File: config.mk
export PLATFORM = asap7
export DESIGN_NAME = tdc_sample_ctrl
export DESIGN_NICKNAME = d
export VERILOG_FILES = /design/src/rtl/tdc_sample_ctrl.sv
export SDC_FILE = /design/constraint.sdc
export NUM_CORES = 1
export LEC_CHECK = 0
export BUFFER_PORTS_ARGS = -buffer_cell BUFx3_ASAP7_75t_R
export CAP_MARGIN = 20
export CORE_MARGIN = 1
export CORE_UTILIZATION = 60
export CORNER = BC
export CTS_CLUSTER_DIAMETER = 10
export DETAILED_ROUTE_END_ITERATION = 10
export GPL_TIMING_DRIVEN = 0
export PLACE_DENSITY = 0.87
export SYNTH_ARGS = -nofsm -noshare
export SYNTH_HDL_FRONTEND = slang
export SYNTH_SLANG_ARGS = --single-unit
File: constraint.sdc
# times in ps, capacitances in fF
create_clock -name clk -period 540 [get_ports clk]
set_input_delay 0 -clock clk [delete_from_list [all_inputs] [get_ports clk]]
set_output_delay 0 -clock clk [all_outputs]
set_load 1 [all_outputs]
File: src/rtl/tdc_sample_ctrl.sv
// TDC measurement sequencer: launches the delay line, strobes the popcount stage and
// accumulates sum/min/max of the thermometer counts over a programmable sample count.
module tdc_sample_ctrl #(
  parameter int N         = 64,
  parameter int SAMPLES_W = 4,
  parameter int SETTLE    = 2,
  parameter int LAT       = 1
) (
  input  logic                          clk,
  input  logic                          rst_n,
  input  logic                          start,
  input  logic                          abort,
  input  logic [SAMPLES_W-1:0]          n_samples,
  output logic                          busy,
  output logic                          launch,
  output logic                          pc_en,
  input  logic [$clog2(N):0]            pc_y,
  output logic                          res_valid,
  input  logic                          res_ready,
  output logic [$clog2(N)+SAMPLES_W:0]  res_sum,
  output logic [$clog2(N):0]            res_min,
  output logic [$clog2(N):0]            res_max
);

  // state    | meaning
  // S_IDLE   | waiting for start; results hold last measurement
  // S_LAUNCH | one-cycle launch pulse to the delay line
  // S_SETTLE | SETTLE idle cycles for the line to settle
  // S_SAMPLE | one-cycle pc_en to the popcount register
  // S_WAIT   | LAT-1 cycles until pc_y is valid
  // S_ACC    | accumulate pc_y; loop or finish
  // S_DONE   | res_valid held until res_ready

  localparam int CW   = $clog2(N) + 1;
  localparam int SW   = $clog2(N) + SAMPLES_W + 1;
  localparam int TMAX = (SETTLE > LAT) ? SETTLE : LAT;
  localparam int TW   = (TMAX < 2) ? 1 : $clog2(TMAX);

  localparam logic [TW-1:0] SETTLE_LD = TW'((SETTLE > 0) ? SETTLE - 1 : 0);
  localparam logic [TW-1:0] WAIT_LD   = TW'((LAT > 1) ? LAT - 2 : 0);

  typedef enum logic [2:0] {
    S_IDLE,
    S_LAUNCH,
    S_SETTLE,
    S_SAMPLE,
    S_WAIT,
    S_ACC,
    S_DONE
  } state_t;

  state_t                 state, state_nxt;
  logic [TW-1:0]          tmr;
  logic [SAMPLES_W-1:0]   rem;

  always_ff @(posedge clk or negedge rst_n) begin
    if (!rst_n) begin
      state <= S_IDLE;
    end else begin
      state <= state_nxt;
    end
  end

  always_comb begin
    state_nxt = state;
    busy      = (state != S_IDLE);
    launch    = 1'b0;
    pc_en     = 1'b0;
    res_valid = 1'b0;
    case (state)
      S_IDLE: begin
        if (start) state_nxt = S_LAUNCH;
      end
      S_LAUNCH: begin
        launch = 1'b1;
        if (SETTLE == 0) state_nxt = S_SAMPLE;
        else             state_nxt = S_SETTLE;
      end
      S_SETTLE: begin
        if (tmr == '0) state_nxt = S_SAMPLE;
      end
      S_SAMPLE: begin
        pc_en = 1'b1;
        if (LAT <= 1) state_nxt = S_ACC;
        else          state_nxt = S_WAIT;
      end
      S_WAIT: begin
        if (tmr == '0) state_nxt = S_ACC;
      end
      S_ACC: begin
        if (rem == '0) state_nxt = S_DONE;
        else           state_nxt = S_LAUNCH;
      end
      S_DONE: begin
        res_valid = 1'b1;
        if (res_ready) state_nxt = S_IDLE;
      end
      default: state_nxt = S_IDLE;
    endcase
    // abort wins over every other transition, including the result handshake
    if (abort) state_nxt = S_IDLE;
  end

  // Timer is loaded on the cycle before the wait state and counts down to zero
  always_ff @(posedge clk or negedge rst_n) begin
    if (!rst_n) begin
      tmr <= '0;
    end else begin
      case (state)
        S_LAUNCH:         tmr <= SETTLE_LD;
        S_SAMPLE:         tmr <= WAIT_LD;
        S_SETTLE, S_WAIT: if (tmr != '0) tmr <= tmr - TW'(1);
        default:          tmr <= '0;
      endcase
    end
  end

  always_ff @(posedge clk or negedge rst_n) begin
    if (!rst_n) begin
      rem     <= '0;
      res_sum <= '0;
      res_min <= CW'(N);
      res_max <= '0;
    end else if (!abort) begin
      if (state == S_IDLE && start) begin
        rem     <= n_samples;
        res_sum <= '0;
        res_min <= CW'(N);
        res_max <= '0;
      end else if (state == S_ACC) begin
        res_sum <= res_sum + SW'(pc_y);
        if (pc_y < res_min) res_min <= pc_y;
        if (pc_y > res_max) res_max <= pc_y;
        if (rem != '0) rem <= rem - SAMPLES_W'(1);
      end
    end
  end

endmodule
==> results.yml, run 1 <==
run:
  drv_cap: 0
hold_path:
  min_to: "state[1]$_DFFE_PN0P_"
  holdCritStartpoint: "res_ready"
  hold_depth: 5
  min_path_type: "primary input to register"
synthesis:
  synth_common_cells: "DFFASRHQNx1 (33), INVx1 (32), AND3x1 (18)"
  synth_area_per_cell_sq_um: 0.135
  ys.flop_type: "DFFASRHQNx1"
  asyncSetResetFlopFracSynth: 1.00
  synth.distinct_cells: 41
  syn_area_sq_um: 32.9
  synth-seq-cells: 33
  synth.largest_area_cell: "DFFASRHQNx1"
  yosysMostFrequentCell: "DFFASRHQNx1"
  postSynthCellCount: 243
  synth.top_cell.area_share: 0.380
  synth_warnings: 1
  yosys-top-cells-area: "DFFASRHQNx1 (38%), AND3x1 (4.8%), AO21x1 (4.5%), INVx1 (4.3%), OA21x2 (4.0%)"
  seq_area_frac_synth: 0.380
worst_setup_path:
  path_max_fanout: 8
  worstSetupPathType: "register to register"
  rr_endpoint: "res_min[4]$_DFFE_PN0P_"
  cp.arrival_ps: 255
  r2r_setup_slack_ps: 313
  critPathSlowestCell: "DFFASRHQNx1"
  r2r_start: "state[1]$_DFFE_PN0P_"
  crit_path_start: "state[1]$_DFFE_PN0P_"
  cp-end-kind: "register"
  cp.required_ps: 567
  cp_slowest_stage_delay_ps: 60
  crit_chain: "AND3x1 > AND2x2 > NAND2x1 > AND2x2 > AOI21x1 > AND3x1 > AO21x2"
  crit_family: "simple AND/OR/NAND/NOR gates"
  cp-start-kind: "register"
  reg2reg_depth: 7
  path_buf_inv: 0
clock_tree:
  h-tree-depth: 2
  clockBufferDepth: 2
  cts_tree: "built"
  cts_sinks: 33
  clockRootBuffer: "BUFx2"
  path_clk_slew_ps: 24
  cts_made_buffers: 5
  cts_setup_buffers: 0
  clkLatencyLatePin_ps: 39
route:
  vias: 2806
  firstDrtPassIters: 4
  postRouteAntennaNets: 0
  via_per_inst: 6.86
  drc: 0
  wl_per_cell_um: 1.72
  drt-total-wl_um: 704
  drtIter0Drc: 37
power:
  power.share.sequential: 0.336
  power_density_mw_per_mm2: 9670
  switching_share: 0.388
  peakVddDrop_uv: 2650
  power_switching_mw: 0.159
  p_comb_frac: 0.516
  internal_power_mw: 0.252
  p_leak_nw: 23.0
  pwr-share-clk: 0.149
placed_design:
  gp_congestion: 0.574
  portBuffers: 43
  place_ws_ps: 316
  dpl.hpwl_um: 500
timing:
  setup_viol: 0
  max_freq_ghz: 4.40
  max-slew-margin-rel: 0.637
  fin_tns_setup_ps: 0
  finalCritPeriodShare: 0.421
  finClkSkew_ps: 4.06
  fin_crit_ps: 227
  rsz0062_at_grt: "false"
  fin_ws_ps: 313
  hold_viol: 0
  worst_pin_slew_ps: 116
  slew_violations: 0
floorplanning:
  pin_count: 45
  start_util: 0.615
  coreArea_sq_um: 53.5
  die_area_sq_um: 88.5
  die_y_um: 9.41
  die_w_um: 9.41
  row_count: 27
layout:
  syn_to_final_growth_pct: 29.2
  fin_nets: 371
  drive_gt1_frac: 0.445
  diodes: 0
grt:
  grt_pass1_wl_um: 1160
  grt_remaining_overflow: 0
  track_usage: 0.102
  grt_max_degree: 34
  grt_pass1_vias: 2690
outcome:
  outcome: "completed"
metrics by stage:
stage / std cells / total power [mW] / util / hold WS, ps / area, sq um
after floorplan: 275 / 0.291 / - / -25.8 / 34.3
after global placement: 372 / 0.341 / 0.740 / 8.97 / 39.6
after detailed placement: 372 / 0.343 / 0.740 / 10.0 / 39.6
after CTS: 407 / 0.409 / 0.791 / 0.0762 / 42.4
after global routing: 409 / 0.425 / 0.794 / 0.903 / 42.5
final: 409 / 0.411 / 0.794 / 0.817 / 42.5
worst max-delay path by stage:
stage / end / cells after the start
after detailed placement: res_min[4]$_DFFE_PN0P_ / 7
after floorplan: res_sum[6]$_DFFE_PN0P_ / 10
final: res_min[4]$_DFFE_PN0P_ / 7
after global placement: res_min[0]$_DFFE_PN0P_ / 7
after global routing: res_min[4]$_DFFE_PN0P_ / 7
after CTS: res_min[4]$_DFFE_PN0P_ / 7
cell usage in the layout (no fill, tap or decap), drive strengths merged, types with 2 or more instances in the layout:
cell,n
AND2,7
AND3,18
AND4,4
AO21,25
AO22,4
AO221,3
AO222,3
AO32,8
AOI21,6
BUF,89
DFFASRHQN,33
INV,41
MAJ,4
NAND2,11
NOR2,4
NOR3,3
OA21,13
OA211,6
OA22,5
OAI21,6
OR2,6
OR3,8
OR4,2
OR5,3
TIEHI,33
XNOR2,4
layout make-up:
| class | instances | area (sq um) |
|---|---|---|
| Buffer | 11 | 1.01 |
| Clock buffer | 6 | 0.598 |
| Clock inverter | 2 | 0.146 |
| Fill cell | 273 | 11.0 |
| Inverter | 39 | 1.88 |
| Multi-Input combinational cell | 159 | 17.5 |
| Sequential cell | 33 | 12.5 |
| Tap cell | 54 | 1.57 |
| Tie cell | 33 | 1.44 |
| Timing Repair Buffer | 72 | 5.88 |
power groups by stage:
stage / sequential [mW] / combinational [mW] / clock (mW)
2_1_floorplan: 0.136 / 0.155 / 0
3_3_place_gp: 0.139 / 0.202 / 0
3_5_place_dp: 0.140 / 0.204 / 0
4_1_cts: 0.137 / 0.211 / 0.0610
5_1_grt: 0.140 / 0.221 / 0.0635
6_report: 0.138 / 0.212 / 0.0610
cells by family (layout without fill, tap and decap cells):
kind of cell               count (synthesis)  in the layout  synth area share
and+or+nand+nor                           66             66             0.191
other                                      1             33           0.00133
AOI/OAI and AO/OA                         83             83             0.293
xor gates and xnor gates                   5              5            0.0244
buffers and inverters                     50            130            0.0877
adders and majority gates                  5              5            0.0222
DFF                                       33             33             0.380
layer usage:
layer	routed length [um]	track usage	vias up
M1	-	-	1052
M2	226	0.215	1496
M3	367	0.219	222
M4	87	0.0331	36
M5	22	0.0307	0
M6	0	0	0
M7	0	0	-
sequential cells by signal (all words and copies together), names as in the netlist:
name     count
res_max      7
rem          4
tmr          1
res_sum     11
res_min      7
state        3
worst min-delay path, delay by kind of cell:
| family | cells | cell delay, ps |
|---|---|---|
| and+or+nand+nor | 2 | 18 |
| AOI/OAI and AO/OA | 1 | 14 |
| buffers and inverters | 2 | 21 |
what timing repair did:
item / 4_1_cts / 5_1_grt
hold endpoints to repair: 56 / 6
hold buffers: 27 / 2
gates resized for setup: 0 / 0
(Power assumes the default switching activity.)
==> run 2, diff against run 1 <==
- CORE_UTILIZATION: 60 -> 57
- PLACE_DENSITY: 0.87 -> 0.83
- clock period: 540 -> 220 ps (I/O delays scaled with it)
==> results.yml, run 2 (synthesis gave the netlist of run 1 again) <==
clock_tree:
  cts_made_buffers: 5
  path_clk_slew_ps: 23
  h-tree-depth: 2
  cts_sinks: 33
  cts_tree: "built"
  clkLatencyLatePin_ps: 38
  clockRootBuffer: "BUFx2"
  clockBufferDepth: 2
layout:
  final_common_cell: "BUFx3"
  fin_nets: 378
  fillers: 271
  mostFrequentLayoutCells: "BUFx3 (52), BUFx2 (40), DFFASRHQNx1 (33), TIEHIx1 (33), INVx1 (32)"
  syn_to_final_growth_pct: 31.2
  regMostFlops: "res_sum"
  diodes: 0
  top_regs: "res_sum (11), res_max (7), res_min (7)"
  largest_reg_flops: 11
  regArea_sq_um: 12.5
  multiInputGateArea_sq_um: 17.6
  drive_gt1_frac: 0.457
power:
  peakVddDrop_uv: 5290
  internal_power_mw: 0.622
  p_comb_frac: 0.539
  total_power_mw: 1.01
  power_switching_mw: 0.387
  switching_share: 0.384
  power.share.sequential: 0.329
  power_density_mw_per_mm2: 23400
  pwr-share-clk: 0.132
  p_leak_nw: 24.0
route:
  firstDrtPassIters: 3
  wl_m3_um: 375
  drtIter0Drc: 62
  wl_per_cell_um: 1.74
  via_per_inst: 6.79
  drt-m2-wl_um: 233
  drt-total-wl_um: 723
  postRouteAntennaNets: 0
  vias: 2817
  dr_wl_m4_um: 91
  drc: 0
worst_setup_path:
  r2r_setup_slack_ps: 2
  cp.required_ps: 255
  path_max_fanout: 6
  reg2reg_depth: 7
  cp-end-kind: "register"
  cp.arrival_ps: 253
  cp-start-kind: "register"
  worstSetupPathType: "register to register"
timing:
  setup_viol: 0
  slew_violations: 0
  timing.hold.ws_ps: 0.795
  rsz0062_at_grt: "true"
  fin_tns_setup_ps: 0
  fin_crit_ps: 218
  finalCritPeriodShare: 0.992
  hold_viol: 0
  finClkSkew_ps: 3.42
  max-slew-margin-rel: 0.672
  worst_pin_slew_ps: 105
  max_freq_ghz: 4.58
placed_design:
  dpl.hpwl_um: 495
  portBuffers: 43
  gp_congestion: 0.585
floorplanning:
  die_area_sq_um: 92.1
  start_util: 0.597
  coreArea_sq_um: 55.1
  pin_count: 45
  row_count: 27
  die_w_um: 9.60
  die_y_um: 9.60
grt:
  grt_max_degree: 34
  track_usage: 0.0999
  grt_pass1_vias: 2565
  grt_remaining_overflow: 0
  grt_pass1_wl_um: 1140
hold_path:
  hold_depth: 5
  min_path_type: "primary input to register"
run:
  drv_cap: 0
outcome:
  outcome: "completed"
[run 2: changes by cell type in the layout (fill, tap and decap cells not counted)]
cell,before,now
INVx3,7,5
AO22x1,4,3
BUFx3,46,52
AND2x4,1,3
AND2x2,6,4
BUFx8,0,1
AO22x2,0,1
BUFx6f,1,2
BUFx2,39,40
BUFx12,1,0
[run 2: through the flow]
step / cell area (sq um) / cells / setup slack (ps) / utilization
global placement: 39.6 / 372 / -3.86 / 0.719
finish: 43.2 / 415 / 1.85 / 0.783
detailed placement: 39.6 / 372 / -4.90 / 0.719
floorplan: 34.3 / 275 / 10.6 / -
CTS: 42.3 / 406 / 2.29 / 0.768
global route: 43.2 / 415 / -3.14 / 0.783
[run 2: what timing repair did]
action                                  4_1_cts  5_1_grt
setup buffers                                 2        5
hold endpoints to repair                     55        4
gates resized for setup                       1        2
hold buffers                                 25        4
pin swaps                                     0        3
endpoints found under the setup margin        6       15
[run 2: layer usage]
layer,GRT usage,share of wire
M2,0.213,0.32
M3,0.210,0.52
M4,0.0370,0.13
M5,0.0272,0.032
M6,0,0
M7,0,0
[run 2: power by group through the flow]
| stage | logic, mW | clock network (mW) | registers, mW |
|---|---|---|---|
| 6_report | 0.544 | 0.133 | 0.332 |
| 5_1_grt | 0.567 | 0.138 | 0.335 |
| 4_1_cts | 0.530 | 0.132 | 0.332 |
| 3_5_place_dp | 0.501 | 0 | 0.343 |
| 3_3_place_gp | 0.496 | 0 | 0.341 |
| 2_1_floorplan | 0.380 | 0 | 0.333 |
[run 2: layout make-up]
class,count,share of cell area
multi-input combinational,159,0.408
sequential,33,0.290
timing repair buffer,79,0.152
inverter,39,0.0436
tap,54,0.0365
tie,33,0.0334
buffer,11,0.0233
clock buffer,7,0.0142
[run 2: final timing paths]
path,from,end
setup / recovery,res_sum[4]$_DFFE_PN0P_,res_sum[9]$_DFFE_PN0P_
hold / removal,res_ready,state[1]$_DFFE_PN0P_
setup reg to reg,res_sum[4]$_DFFE_PN0P_,res_sum[9]$_DFFE_PN0P_
hold reg to reg,res_sum[1]$_DFFE_PN0P_,res_sum[1]$_DFFE_PN0P_
max in group asynchronous,rst_n,res_min[6]$_DFFE_PN1P_
min in group asynchronous,rst_n,rem[0]$_DFFE_PN0P_
[run 2: critical path, stage by stage (launching register included)]
cell and delay, ps:
DFFASRHQNx1 56, INVx3 15, AO221x1 27, AOI21x1 10
OR5x1 37, AO31x2 21, OA211x2 24, OR3x2 23
==> run 3, diff against run 2 <==
- MAX_ROUTING_LAYER: not set -> M5
==> results.yml, run 3 (synthesis gave the netlist of run 1 again) <==
clock_tree:
  cts_sinks: 33
  clkLatencyLatePin_ps: 37
  h-tree-depth: 2
  clockRootBuffer: "BUFx2"
  cts_made_buffers: 5
  path_clk_slew_ps: 23
  cts_tree: "built"
  clockBufferDepth: 2
placed_design:
  portBuffers: 43
  place_area_sq_um: 39.6
  gp_congestion: 0.625
  dpl.hpwl_um: 495
grt:
  busiest_layer: "M2"
  m2_usage: 0.217
  track_usage: 0.130
  m4_usage: 0.0310
  grt_max_degree: 34
  grt_pass1_vias: 2570
  grt_remaining_overflow: 0
  m3_usage: 0.211
  grt_pass1_wl_um: 1150
power:
  peakVddDrop_uv: 5280
  internal_power_mw: 0.622
  power_switching_mw: 0.387
  p_leak_nw: 24.0
  power_density_mw_per_mm2: 23400
  total_power_mw: 1.01
  switching_share: 0.383
  power.share.sequential: 0.329
  pwr-share-clk: 0.131
  p_comb_frac: 0.540
timing:
  setup_viol: 0
  finalCritPeriodShare: 0.988
  fin_crit_ps: 217
  hold_viol: 0
  worst_pin_slew_ps: 107
  finClkSkew_ps: 3.42
  fin_tns_setup_ps: 0
  max-slew-margin-rel: 0.665
  rsz0062_at_grt: "true"
  slew_violations: 0
  max_freq_ghz: 4.60
worst_setup_path:
  r2r_start: "res_sum[4]$_DFFE_PN0P_"
  r2r_setup_slack_ps: 3
  cp.arrival_ps: 252
  cp.required_ps: 255
  cp-end-kind: "register"
  worstSetupPathType: "register to register"
  path_max_fanout: 6
  rr_endpoint: "res_sum[9]$_DFFE_PN0P_"
  cp-start-kind: "register"
  reg2reg_depth: 7
hold_path:
  holdCritStartpoint: "res_ready"
  min_to: "state[1]$_DFFE_PN0P_"
  min_path_type: "primary input to register"
  hold_depth: 5
route:
  postRouteAntennaNets: 0
  via_per_inst: 6.80
  drt-m2-wl_um: 238
  vias: 2820
  drtIter0Drc: 58
  wl_per_cell_um: 1.73
  firstDrtPassIters: 5
  dr_wl_m4_um: 81
  drc: 0
  wl_m3_um: 373
  drt-total-wl_um: 720
floorplanning:
  die_w_um: 9.60
  pin_count: 45
  start_util: 0.597
  die_y_um: 9.60
  coreArea_sq_um: 55.1
  die_area_sq_um: 92.1
  row_count: 27
layout:
  fin_area_sq_um: 43.2
  largest_reg_flops: 11
  top_regs: "res_sum (11), res_max (7), res_min (7)"
  fin_nets: 378
  final_util: 0.783
  final_common_cell: "BUFx3"
  diodes: 0
  mostFrequentLayoutCells: "BUFx3 (52), BUFx2 (40), DFFASRHQNx1 (33), TIEHIx1 (33), INVx1 (32)"
  regMostFlops: "res_sum"
  drive_gt1_frac: 0.457
  syn_to_final_growth_pct: 31.2
outcome:
  outcome: "completed"
run:
  drv_cap: 0
==> run 3: final cells by class <==
class / count / area [sq um]
multi-input cells: 159 / 17.6
flip-flops and latches: 33 / 12.5
fillers: 271 / 11.9
repair buffers: 79 / 6.55
inverters: 39 / 1.88
well taps: 54 / 1.57
tie cells: 33 / 1.44
plain buffers: 11 / 1.01
clock buffers: 7 / 0.612
==> run 3: per-stage QoR <==
stage / std cells / hold slack [ps] / worst slack (ps)
after floorplan: 275 / -25.8 / 10.6
after global placement: 372 / 9.05 / -3.91
after detailed placement: 372 / 9.58 / -4.96
after CTS: 406 / 0.0518 / 2.23
after global routing: 415 / 0.855 / -3.14
final: 415 / 0.988 / 2.68
==> run 3: repair_timing <==
| item | CTS | global route |
|---|---|---|
| hold endpoints to repair | 55 | 4 |
| setup buffers | 2 | 5 |
| gates resized for setup | 1 | 2 |
| setup endpoints to repair | 6 | 15 |
| gates cloned | 0 | 0 |
| hold buffers | 25 | 4 |
| pin swaps | 0 | 3 |
==> run 3: worst max-delay path by stage <==
stage	startpoint	end	depth (start not counted)
5_1_grt	res_sum[0]$_DFFE_PN0P_	res_sum[6]$_DFFE_PN0P_	10
3_5_place_dp	state[1]$_DFFE_PN0P_	res_min[0]$_DFFE_PN0P_	7
3_3_place_gp	state[1]$_DFFE_PN0P_	res_min[0]$_DFFE_PN0P_	7
6_report	res_sum[4]$_DFFE_PN0P_	res_sum[9]$_DFFE_PN0P_	7
2_1_floorplan	res_sum[0]$_DFFE_PN0P_	res_sum[6]$_DFFE_PN0P_	10
4_1_cts	state[2]$_DFFE_PN0P_	res_min[0]$_DFFE_PN0P_	8
==> run 3: routing by layer <==
layer | share of wire | vias up
M1 | - | 1065
M2 | 0.33 | 1494
M3 | 0.52 | 220
M4 | 0.11 | 41
M5 | 0.038 | 0
M6 | 0 | 0
M7 | 0 | -
==> run 3: critical path: stages, from the launching register on <==
cell	delay, ps
DFFASRHQNx1	56
INVx3	15
AO221x1	27
AOI21x1	10
OR5x1	37
AO31x2	21
OA211x2	24
OR3x2	23
==> run 3: power by group through the flow <==
stage / logic, mW / registers (mW) / clock network (mW)
4_1_cts: 0.530 / 0.332 / 0.132
3_3_place_gp: 0.496 / 0.341 / 0
2_1_floorplan: 0.380 / 0.333 / 0
5_1_grt: 0.567 / 0.335 / 0.138
6_report: 0.544 / 0.332 / 0.132
3_5_place_dp: 0.501 / 0.343 / 0
